## config.mk

```make
export PLATFORM = ihp-sg13g2
export DESIGN_NAME = h14rx_period_tracker
export DESIGN_NICKNAME = d
export VERILOG_FILES = /design/src/rtl/h14rx_period_tracker.sv
export SDC_FILE = /design/constraint.sdc
export NUM_CORES = 1
export LEC_CHECK = 0
export ABC_AREA = 1
export BUFFER_PORTS_ARGS = -buffer_cell sg13g2_buf_2
export CAP_MARGIN = 20
export CORE_MARGIN = 20
export CORE_UTILIZATION = 60
export DETAILED_ROUTE_END_ITERATION = 10
export GPL_TIMING_DRIVEN = 0
export PLACE_DENSITY = 0.93
export SLEW_MARGIN = 20
export SYNTH_ARGS = -nofsm -noshare
export SYNTH_HDL_FRONTEND = slang
export SYNTH_SLANG_ARGS = --single-unit
```

## constraint.sdc

```tcl
create_clock -name clk -period 2.92 [get_ports clk]
set_clock_uncertainty 0.1 [all_clocks]
set_input_delay 0.146 -clock clk [delete_from_list [all_inputs] [get_ports clk]]
set_output_delay 0.146 -clock clk [all_outputs]
set_load 0.05 [all_outputs]
```

## src/rtl/h14rx_period_tracker.sv

```systemverilog
// HDMI 1.4 receive period tracker: classifies aligned TMDS symbols into control,
// video and data-island periods, recovers sync and flags protocol violations.
package h14rx_period_tracker_pkg;
  typedef logic [9:0] symbol_t;
endpackage

module h14rx_period_tracker
  import h14rx_period_tracker_pkg::*;
#(
  parameter int unsigned MinPreamble = 8,
  parameter int unsigned MaxPackets  = 18
) (
  input  logic    clk,
  input  logic    rst_n,
  input  logic    symbol_valid,
  input  symbol_t symbol_0,
  input  symbol_t symbol_1,
  input  symbol_t symbol_2,
  output logic    out_valid,
  output symbol_t out_symbol_0,
  output symbol_t out_symbol_1,
  output symbol_t out_symbol_2,
  output logic    video_de,
  output logic    island_de,
  output logic    packet_start,
  output logic    hsync,
  output logic    vsync,
  output logic    err
);

  localparam int unsigned PktW = $clog2(MaxPackets + 1);
  localparam symbol_t GUARD_A = 10'b1011001100;
  localparam symbol_t GUARD_B = 10'b0100110011;

  typedef enum logic [2:0] {
    CTRL, PRE_V, PRE_D, GUARD_V, GUARD_D_LEAD, VIDEO, ISLAND, GUARD_D_TRAIL
  } state_t;

  // {is_control, D1, D0}
  function automatic logic [2:0] ctl_dec(input symbol_t s);
    case (s)
      10'b1101010100: return 3'b100;
      10'b0010101011: return 3'b101;
      10'b0101010100: return 3'b110;
      10'b1010101011: return 3'b111;
      default:        return 3'b000;
    endcase
  endfunction

  // {is_terc4, nibble}
  function automatic logic [4:0] terc4_dec(input symbol_t s);
    case (s)
      10'b1010011100: return 5'h10;
      10'b1001100011: return 5'h11;
      10'b1011100100: return 5'h12;
      10'b1011100010: return 5'h13;
      10'b0101110001: return 5'h14;
      10'b0100011110: return 5'h15;
      10'b0110001110: return 5'h16;
      10'b0100111100: return 5'h17;
      10'b1011001100: return 5'h18;
      10'b0100111001: return 5'h19;
      10'b0110011100: return 5'h1A;
      10'b1011000110: return 5'h1B;
      10'b1010001110: return 5'h1C;
      10'b1001110001: return 5'h1D;
      10'b0101100011: return 5'h1E;
      10'b1011000011: return 5'h1F;
      default:        return 5'h00;
    endcase
  endfunction

  state_t            state, state_n;
  logic [3:0]        pre_cnt, pre_n;
  logic [1:0]        g_cnt, g_n;
  logic [4:0]        sym_idx, sym_n;
  logic [PktW-1:0]   pkt_cnt, pkt_n;
  logic              err_n, vde_n, ide_n, pstart_n, sync_upd;
  logic [1:0]        sync_n;

  logic [2:0] c0, c1, c2;
  logic [4:0] t0;
  logic       all_ctl, pre_v_sym, pre_d_sym, vguard, iguard;
  state_t     enter_state;
  logic [3:0] enter_pre;

  always_comb begin
    c0        = ctl_dec(symbol_0);
    c1        = ctl_dec(symbol_1);
    c2        = ctl_dec(symbol_2);
    t0        = terc4_dec(symbol_0);
    all_ctl   = c0[2] & c1[2] & c2[2];
    pre_v_sym = all_ctl && c1[1:0] == 2'b01 && c2[1:0] == 2'b00;
    pre_d_sym = all_ctl && c1[1:0] == 2'b01 && c2[1:0] == 2'b01;
    vguard    = symbol_0 == GUARD_A && symbol_1 == GUARD_B && symbol_2 == GUARD_A;
    iguard    = symbol_1 == GUARD_B && symbol_2 == GUARD_B && t0[4] && t0[3:2] == 2'b11;
    enter_state = pre_v_sym ? PRE_V : (pre_d_sym ? PRE_D : CTRL);
    enter_pre   = (pre_v_sym || pre_d_sym) ? 4'd1 : 4'd0;
  end

  // State register
  always_ff @(posedge clk or negedge rst_n) begin
    if (!rst_n) begin
      state   <= CTRL;
      pre_cnt <= '0;
      g_cnt   <= '0;
      sym_idx <= '0;
      pkt_cnt <= '0;
    end else begin
      state   <= state_n;
      pre_cnt <= pre_n;
      g_cnt   <= g_n;
      sym_idx <= sym_n;
      pkt_cnt <= pkt_n;
    end
  end

  // Next-state: a guard counter of 2 means both guard symbols were seen, so the
  // current symbol is the first one past the band.
  always_comb begin
    state_n = state;
    pre_n   = pre_cnt;
    g_n     = g_cnt;
    sym_n   = sym_idx;
    pkt_n   = pkt_cnt;
    err_n   = 1'b0;
    if (symbol_valid) begin
      case (state)
        CTRL: begin
          state_n = enter_state;
          pre_n   = enter_pre;
        end
        PRE_V, PRE_D: begin
          if ((state == PRE_V && pre_v_sym) || (state == PRE_D && pre_d_sym)) begin
            pre_n = (pre_cnt == 4'hF) ? pre_cnt : pre_cnt + 4'd1;
          end else if (pre_v_sym || pre_d_sym) begin
            state_n = enter_state;
            pre_n   = 4'd1;
          end else if (state == PRE_V && vguard) begin
            if (32'(pre_cnt) >= MinPreamble) begin
              state_n = GUARD_V;
              g_n     = 2'd1;
              pre_n   = '0;
            end else begin
              err_n = 1'b1;
            end
          end else if (state == PRE_D && iguard) begin
            if (32'(pre_cnt) >= MinPreamble) begin
              state_n = GUARD_D_LEAD;
              g_n     = 2'd1;
              pre_n   = '0;
            end else begin
              err_n = 1'b1;
            end
          end else if (all_ctl) begin
            state_n = CTRL;
            pre_n   = '0;
          end else begin
            err_n = 1'b1;
          end
        end
        GUARD_V: begin
          if (g_cnt == 2'd1) begin
            if (vguard) g_n = 2'd2;
            else        err_n = 1'b1;
          end else if (vguard) begin
            err_n = 1'b1;
          end else if (all_ctl) begin
            state_n = enter_state;
            pre_n   = enter_pre;
            g_n     = '0;
          end else begin
            state_n = VIDEO;
            g_n     = '0;
          end
        end
        VIDEO: begin
          if (all_ctl) begin
            state_n = enter_state;
            pre_n   = enter_pre;
          end
        end
        GUARD_D_LEAD: begin
          if (g_cnt == 2'd1) begin
            if (iguard) g_n = 2'd2;
            else        err_n = 1'b1;
          end else if (iguard) begin
            err_n = 1'b1;
          end else begin
            state_n = ISLAND;
            g_n     = '0;
            sym_n   = 5'd1;
            pkt_n   = PktW'(1);
          end
        end
        ISLAND: begin
          if (sym_idx != 5'd0) begin
            sym_n = sym_idx + 5'd1;
          end else if (iguard) begin
            state_n = GUARD_D_TRAIL;
            g_n     = 2'd1;
            pkt_n   = '0;
          end else if (pkt_cnt == PktW'(MaxPackets)) begin
            err_n = 1'b1;
          end else begin
            pkt_n = pkt_cnt + PktW'(1);
            sym_n = 5'd1;
          end
        end
        GUARD_D_TRAIL: begin
          if (g_cnt == 2'd1) begin
            if (iguard) g_n = 2'd2;
            else        err_n = 1'b1;
          end else if (iguard) begin
            err_n = 1'b1;
          end else begin
            state_n = enter_state;
            pre_n   = enter_pre;
            g_n     = '0;
          end
        end
        default: state_n = CTRL;
      endcase
      if (err_n) begin
        state_n = CTRL;
        pre_n   = '0;
        g_n     = '0;
        sym_n   = '0;
        pkt_n   = '0;
      end
    end
  end

  // Output decode for the symbol being accepted this cycle
  always_comb begin
    vde_n    = 1'b0;
    ide_n    = 1'b0;
    pstart_n = 1'b0;
    sync_upd = 1'b0;
    sync_n   = {vsync, hsync};
    if (symbol_valid) begin
      if (!err_n) begin
        vde_n = !all_ctl && (state == VIDEO || (state == GUARD_V && g_cnt == 2'd2));
        pstart_n = (state == ISLAND && sym_idx == 5'd0 && !iguard) ||
                   (state == GUARD_D_LEAD && g_cnt == 2'd2);
        ide_n = pstart_n || (state == ISLAND && sym_idx != 5'd0);
      end
      if (all_ctl) begin
        sync_upd = 1'b1;
        sync_n   = c0[1:0];
      end else if (iguard && (state == PRE_D || state == GUARD_D_LEAD ||
                              state == ISLAND || state == GUARD_D_TRAIL)) begin
        sync_upd = 1'b1;
        sync_n   = t0[1:0];
      end
    end
  end

  always_ff @(posedge clk or negedge rst_n) begin
    if (!rst_n) begin
      out_valid    <= 1'b0;
      out_symbol_0 <= '0;
      out_symbol_1 <= '0;
      out_symbol_2 <= '0;
      video_de     <= 1'b0;
      island_de    <= 1'b0;
      packet_start <= 1'b0;
      hsync        <= 1'b0;
      vsync        <= 1'b0;
      err          <= 1'b0;
    end else begin
      out_valid    <= symbol_valid;
      out_symbol_0 <= symbol_0;
      out_symbol_1 <= symbol_1;
      out_symbol_2 <= symbol_2;
      video_de     <= vde_n;
      island_de    <= ide_n;
      packet_start <= pstart_n;
      err          <= err_n;
      if (sync_upd) begin
        vsync <= sync_n[1];
        hsync <= sync_n[0];
      end
    end
  end

endmodule

```

# After elaboration in Yosys (flattened, before gate mapping)
# Index checks and enable logic that the tools add are counted.
# W data, S select, Z words.
# totals
elab_cells	231
inputBits	33
out_inout_bits	37
latchBits	0
ff_bits	56
memories	0
rom_bits	0
ram_bits	0
# op_classes
addsub	3
n_lt_le_gt_ge	1
multipliers	0
div	0
n_eq_ne	69
shift	0
bitwise_logic	2
reduce_logical	45
mux	96
# ops
cell	n
$eq A10 B10 Y1 const B	16
$eq A10 B9 Y1 const B	12
$pmux W5 S16	1
$mux W3	18
$mux W4	13
$mux W5	10
$mux W2	18
$pmux W3 S4	3
$ne A3 B3 Y1 const B	11
$eq A10 B8 Y1 const B	3
$ne A4 B4 Y1 const B	7
$mux W1	27
$pmux W3 S7	1
$pmux W4 S5	1
$pmux W5 S2	2
$logic_and A1 B1 Y1	19
$reduce_and A14 Y1	1
$eq A3 B3 Y1 const B	4
$reduce_and A6 Y1	2
$reduce_and A11 Y1	1
$add A5 B1 Y5 const B	2
$ne A5 B5 Y1 const B	2
$reduce_bool A5 Y1	2
$logic_or A1 B1 Y1	8
25 further kinds	32

# Depth between registers and ports, before layout
# Gate-level depths: netlist of the first run.
# depth
word_depth	14
mapped_depth	17
depth_no_buf	17

# Worst setup path after synthesis of the first run
# Ideal clock, no wire load.
# synth_path
path_type	in2reg
start	input symbol_1[2]
end	register sym_idx[0]
t_required_ns	2.702
stages	15
setup_time_ns	0.118
n_path_buf	0
path_slack_ns	1.370
t_arrival_ns	1.332
cell_sequence	inv_2 -> nand2_2 -> nor2_2 -> nor2b_2 -> nor2b_2 -> nand3_1 -> nand2_2 -> nand2_1 -> nand3_1 -> nand2_2 -> inv_2 -> nand3_1 -> nand2_2 -> nand2_1 -> nand2_1
# synth_via
elab_chain_cells	13
elab_cells_between_ends	45
classes_between	10 x eq/ne; 17 x mux; 2 x bitwise; 16 x reduce/logical
# synth_rtl
element	line_no	rtl
start: declaration	17	input symbol_t symbol_1,
$eq A10 B10 Y1 (tied with other cells)	41	case (s)
$pmux W3 S4 or $logic_and A1 B1 Y1 (tied branches)	41, 96	
$and A1 B1 Y1 or $logic_and A1 B1 Y1 (tied branches) (2 in a row)	92, 96	
$mux W1 (tied with other cells)	155	end else if (all_ctl) begin
$mux W1 (tied with other cells)	147	end else if (state == PRE_D && iguard) begin
$mux W1 (tied with other cells)	139	end else if (state == PRE_V && vguard) begin
$mux W1 or $logic_or A1 B1 Y1 (tied branches)	136, 134	
$mux W1	134	if ((state == PRE_V && pre_v_sym) || (state == PRE_D && pre_d_sym)) begin
$pmux W1 S4	128	case (state)
$mux W1	127	if (symbol_valid) begin
$ne A4 B4 Y1 (no line) (tied with other cells)	n/a	
$reduce_and A6 Y1 (no line)	n/a	
end signal: assignment	113	sym_idx <= sym_n;
end: declaration	76	logic [4:0] sym_idx, sym_n;
# Several ways; a longest one is shown, not always the timed one. The select of a mux whose other input is x is not followed.
# A chain may end at the register's enable or synchronous reset.

# Worst setup path in the final report of the first run
# layout_path
start	input symbol_2[4]
end	register pkt_cnt[0]
# layout_via
elab_chain_cells	13
elab_cells_between_ends	48
classes_between	11 x eq/ne; 20 x mux; 1 x bitwise; 16 x reduce/logical
# layout_rtl
element	line_no	rtl
start: declaration	18	input symbol_t symbol_2,
parallel branches: the longest is 13 deep, another holds $eq A10 B10 Y1	n/a	
end signal: assignment	114	pkt_cnt <= pkt_n;
end: declaration	77	logic [PktW-1:0] pkt_cnt, pkt_n;
# Parallel ways; which one is timed is not known. The select of a mux whose other input is x is not followed.

==> results_dict.tcl, run 1 <==
set metrics [dict create \
    dominantRegCellSynth "dfrbpq_1" \
    gp_congestion 0.493 \
    wl_metal3_um 4950 \
    p_per_area_nw_per_um2 211 \
    path_clk_slew_ps 50 \
    io_pins 70 \
    netlist.area_leader.share_pct 49.1 \
    timing.final.ws_setup_ps 617 \
    reg2reg_depth 14 \
    hold_viol 0 \
    grt_pass1_wl_um 20300 \
    ctsRootBufferMaster "buf_4" \
    avgSynthCellArea_um2 14.1 \
    drc 0 \
    via_per_inst 6.30 \
    status "completed" \
    ys_top_cells_by_area "dfrbpq_1 (49%), nand2_1 (11%), nand3_1 (6.3%), nor2_1 (5.1%), inv_1 (3.7%)" \
    dieWidth_um 137 \
    antenna_found_initial 0 \
    taps 0 \
    drv_fanout 0 \
    clock_latency_ps 230 \
    finalMaxSlewViolations 0 \
    fillers 334 \
    arrival_ps 2320 \
    pre_cts_slack_ps 840 \
    worstMarginPinSlew_ps 356 \
    leakage_uw 0.164 \
    cts.sinks 56 \
    crit_chain "dlygate4sd3_1, buf_2, inv_1, nand2b_1, nor2_1, nand3b_1, nand2_1, nand2_1, nor2b_2, inv_2, nand3_1, nand2_2, o21ai_1, nor2b_1, buf_2, buf_1, nand3_1, nand2_1" \
    wl_metal2_um 7030 \
    crit_top_cell "nand2_1" \
    required_ps 2940 \
    grt_overflow 0 \
    placed_area_um2 6290 \
    min_period_ps 2300 \
    wl_per_cell_um 25.4 \
    first_pass_iters 5 \
    rsz0062_at_grt "no" \
    cts_max_level 3 \
    path_class "in2reg" \
    hp-class "in2async" \
    fin_nets 552 \
    netlist_area_um2 5590 \
    antenna_left 0 \
    route.metal4.wl_um 1130 \
    core-area_um2 8710 \
    ir_drop_mv 3.28 \
    area_growth_pct 24.0 \
    drive_gt1_share_pct 23.8 \
    synth.net_count 430 \
    cts_buffer_depth 2 \
    synthCells 397 \
    cp_slowest_cell "dlygate4sd3_1" \
    cp-end-kind "flop" \
    initialDrtViolationCount 272 \
    start_util_pct 64.2 \
    cts_tree "built" \
    stdcell_area_um2 6930 \
    grt_pass1_vias 3104 \
    grt_max_degree 9 \
    design.die.area_um2 18600 \
    crit_fanout 8 \
    setup_tns_ps 0 \
    num_vias 3257 \
    hpwl_um 9290 \
    yosys_register_bits 56 \
    gr-usage-all-layers_pct 9.90 \
    synth_area_leader_cell "dfrbpq_1" \
    relSlewSlack_pct 85.8 \
    worst_setup_path_start_kind "primary input" \
    cts_buffers 9 \
    antennaDiodeCount 0 \
    setup_viol_count_final 0 \
    dieHeight_um 137 \
    drt-total-wl_um 13100 \
    max-cap-violations 0 \
    cts-resized-gates 0 \
    port_buffers 69 \
    fmax_mhz 434 \
    period_share_pct 78.9 \
    synth_seq_area_share_pct 49.1 \
    yosys_warnings 1 \
    critical-path-max-stage-delay_ps 360 \
    synth_cell_types 26 \
    fp-row-count 24 \
]
## cells in the mapped netlist (2+ instances only)
cell      count
nor3_1       21
nand3_1      39
inv_1        38
nand3b_1      3
a21oi_1      14
o21ai_1      14
nor4_1        8
nand2b_1      7
xnor2_1       2
nand2_1      83
and2_1        3
nor2_2       12
buf_2         2
nor2b_2       3
inv_2        12
nor2_1       39
nand2_2      14
dfrbpq_1     56
nand4_1       8
nor2b_1      13
## state kept, by name, indices dropped and copies added, names as in the netlist
register / cells
hsync: 1
out_symbol_0: 10
pkt_cnt: 5
vsync: 1
video_de: 1
out_symbol_1: 10
island_de: 1
err: 1
state: 3
packet_start: 1
out_valid: 1
g_cnt: 2
out_symbol_2: 10
sym_idx: 5
pre_cnt: 4
## cells in the final DEF, fill, tap and decap left out, types with 2 or more instances in the layout
master / n
a21oi_1: 14
and2_1: 3
buf_1: 11
buf_2: 71
buf_4: 9
dfrbpq_1: 56
dlygate4sd3_1: 31
inv_1: 38
inv_2: 12
nand2_1: 83
nand2_2: 14
nand2b_1: 7
nand3_1: 39
nand3b_1: 3
nand4_1: 8
nor2_1: 39
nor2_2: 12
nor2b_1: 13
nor2b_2: 3
nor3_1: 21
nor4_1: 8
o21ai_1: 14
xnor2_1: 2
## per-layer routing
metal	GRT usage [%]	part of all wire, %	up-vias
Metal5	0	0	-
Metal4	0.872	8.6	0
Metal3	12.8	38	189
Metal2	27.9	54	1498
Metal1	-	-	1570
## worst paths after layout
path	start	to	slack, ps
max reg2reg	state[1]	pkt_cnt[0]	760
min	rst_n	sym_idx[0]	160
max in group asynchronous	rst_n	out_symbol_2[7]	1860
min in group clk	pkt_cnt[3]	pkt_cnt[3]	200
min reg2reg	pkt_cnt[3]	pkt_cnt[3]	200
max	symbol_2[4]	pkt_cnt[0]	620
## where the power goes
| group | switching [µW] | internal (µW) |
|---|---|---|
| clock network | 164 | 114 |
| registers | 4.24 | 1030 |
| logic | 90.7 | 56.3 |
| total | 259 | 1200 |
## stage by stage
stage | total power, µW | cells | utilization (%) | hold slack, ps
final | 1460 | 517 | 79.6 | 163
after global routing | 1500 | 517 | 79.6 | 176
after CTS | 1460 | 517 | 79.6 | 167
after detailed placement | 1170 | 477 | 72.3 | 150
after global placement | 1160 | 466 | 71.4 | 150
after floorplan | 1110 | 397 | - | 78.2
## cell type report
cell class / instances / area (µm²) / share of cell area (%)
Sequential cell: 56 / 2740 / 39.6
Clock buffer: 9 / 131 / 1.88
Multi-Input combinational cell: 288 / 2520 / 36.4
Inverter: 51 / 305 / 4.40
Timing Repair Buffer: 111 / 1210 / 17.5
Buffer: 2 / 18.1 / 0.262
## what timing repair did
| action | in CTS | in global routing |
|---|---|---|
| hold buffers | 31 | 0 |
| setup buffers | 0 | 0 |
| hold endpoints to repair | 31 | 0 |
## worst max-delay path: cells and delay by family
family          cells  cell delay [ps]
simple gates       11             1190
buf+inv             6              850
compound gates      1              130
## kinds of logic after synthesis
logic type / count (synthesis) / share of synthesized area [%]
simple gates: 255 / 39.4
xor+xnor: 2 / 0.519
buf+inv: 53 / 5.78
compound gates: 31 / 5.23
flops: 56 / 49.1
Note: power is estimated with default switching activity, not from simulation.
==> run 2: changes to the inputs <==
--- a/config.mk
+++ b/config.mk
@@ -9,10 +9,10 @@
 export BUFFER_PORTS_ARGS = -buffer_cell sg13g2_buf_2
 export CAP_MARGIN = 20
 export CORE_MARGIN = 20
-export CORE_UTILIZATION = 60
+export CORE_UTILIZATION = 50
 export DETAILED_ROUTE_END_ITERATION = 10
 export GPL_TIMING_DRIVEN = 0
-export PLACE_DENSITY = 0.93
+export PLACE_DENSITY = 0.83
 export SLEW_MARGIN = 20
 export SYNTH_ARGS = -nofsm -noshare
 export SYNTH_HDL_FRONTEND = slang
==> constraint.sdc (replaced) <==
create_clock -name clk -period 2 [get_ports clk]
set_clock_uncertainty 0.1 [all_clocks]
set_input_delay 0.1 -clock clk [delete_from_list [all_inputs] [get_ports clk]]
set_output_delay 0.1 -clock clk [all_outputs]
set_load 0.05 [all_outputs]
==> run 2 against run 1 <==
Wire length is 9.4% lower; non-clock buffer count up 14; critical path type unchanged; clock-buffer cell count is the same; combinational power increased by 41%; cell area up 2.1%.
==> results_dict.tcl, run 2 (synthesis results as in run 1) <==
set metrics [dict create \
    status "completed" \
    crit_chain "dlygate4sd3_1, buf_2, inv_1, nor2_1, nand4_1, nor2_1, nand4_1, nand2_2, nand2_1, nand3_1, buf_1, nand4_1, nor2b_2, buf_2, buf_4, nand3_1, nand2_1" \
    initialDrtViolationCount 219 \
    crit_fanout 8 \
    layout_common_cells "nand2_1 (82), buf_2 (72), dfrbpq_1 (55)" \
    worst_setup_path_start_kind "primary input" \
    first_pass_iters 4 \
    fin_nets 566 \
    drt-total-wl_um 11900 \
    pre_cts_slack_ps -63.7 \
    setup_viol_count_final 0 \
    relSlewSlack_pct 90.4 \
    antenna_left 0 \
    required_ps 2020 \
    via_per_inst 5.77 \
    gr-usage-all-layers_pct 7.55 \
    drc 0 \
    period_share_pct 94.4 \
    min_period_ps 1890 \
    worstMarginPinSlew_ps 241 \
    clock_latency_ps 230 \
    area_growth_pct 26.7 \
    ctsRootBufferMaster "buf_4" \
    fillers 545 \
    ir_drop_mv 3.13 \
    hp-class "in2async" \
    path_clk_slew_ps 50 \
    arrival_ps 1910 \
    drive_gt1_share_pct 24.9 \
    crit_top_cell "nand4_1" \
    grt_pass1_wl_um 18500 \
    fmax_mhz 530 \
    timing.final.ws_setup_ps 112 \
    dieWidth_um 146 \
    leakage_uw 0.270 \
    final_util_pct 66.0 \
    max-cap-violations 0 \
    grt_max_degree 9 \
    final_common_cell "nand2_1" \
    fp-row-count 27 \
    dieHeight_um 146 \
    p_per_area_nw_per_um2 300 \
    cp_slowest_cell "dlygate4sd3_1" \
    cts_max_level 3 \
    antenna_found_initial 0 \
    path_class "in2reg" \
    cts.sinks 56 \
    cts_buffers 9 \
    grt_overflow 0 \
    hpwl_um 8960 \
    grt_pass1_vias 2948 \
    reg2reg_depth 15 \
    cts_tree "built" \
    wl_per_cell_um 22.4 \
    drv_fanout 0 \
    antennaDiodeCount 0 \
    taps 0 \
    io_pins 70 \
    hold_viol 0 \
    num_vias 3066 \
    core-area_um2 10700 \
    start_util_pct 52.1 \
    cp-end-kind "flop" \
    critical-path-max-stage-delay_ps 360 \
    reg_top3 "out_symbol_0: 10 flops, out_symbol_1: 10 flops, out_symbol_2: 10 flops" \
    cts_buffer_depth 2 \
    port_buffers 69 \
    design.die.area_um2 21200 \
    finalMaxSlewViolations 0 \
    gp_congestion 0.508 \
]
[run 2: changes by cell type in the layout (fill, tap and decap cells not counted), sizes merged]
cell	previous run	this run
buf	91	105
[run 2: final cells by class]
class                   instances  area, µm²  share of cell area [%]
clock buffers                   9        131                    1.85
inverters                      51        305                    4.31
multi-input cells             288       2540                    35.9
plain buffers                   2       18.1                   0.256
flip-flops and latches         56       2750                    38.8
repair buffers                125       1340                    18.9
[run 2: final timing paths]
kind                                        end  slack, ps   startpoint
worst max register to register       sym_idx[3]        160     state[0]
min in group clk                          vsync        160  symbol_0[9]
worst max-delay path                 pkt_cnt[3]        110  symbol_2[9]
max in group asynchronous       out_symbol_1[7]       1170        rst_n
worst min-delay path                 pre_cnt[0]         80        rst_n
worst min register to register       pkt_cnt[3]        190   pkt_cnt[3]
[run 2: metrics by stage]
stage | area, µm² | hold slack [ps] | total power, µW | TNS, ps | instances
3_5_place_dp | 6300 | 104 | 1710 | -363 | 478
3_3_place_gp | 6210 | 104 | 1700 | 0 | 466
6_report | 7080 | 84.6 | 2120 | 0 | 531
5_1_grt | 7080 | 90.6 | 2180 | -15.5 | 531
4_1_cts | 6940 | 92.2 | 2130 | 0 | 518
2_1_floorplan | 5590 | 32.2 | 1620 | 0 | 397
[run 2: what timing repair did]
item | CTS | global route
endpoints found under the hold margin | 33 | 0
gates cloned | 0 | 0
setup endpoints to repair | 8 | 19
pin swaps | 1 | 6
setup buffers | 0 | 13
hold buffers | 31 | 0
resized for setup | 2 | 6
[run 2: metal layers]
| layer | up-vias | GRT usage [%] | routed length [µm] |
|---|---|---|---|
| Metal3 | 93 | 10.3 | 4640 |
| Metal2 | 1366 | 21.1 | 6590 |
| Metal1 | 1603 | - | - |
| Metal5 | - | 0 | 48 |
| Metal4 | 4 | 0.108 | 598 |
[run 2: worst max-delay path: cells and delay by family]
kind	cells	cell delay, ps
and+or+nand+nor	11	990
buffers and inverters	6	810
[run 2: power by group]
group          switching, µW  total (µW)  internal, µW
logic                    125         208          82.5
clock network            233         399           166
registers               4.68        1520          1510
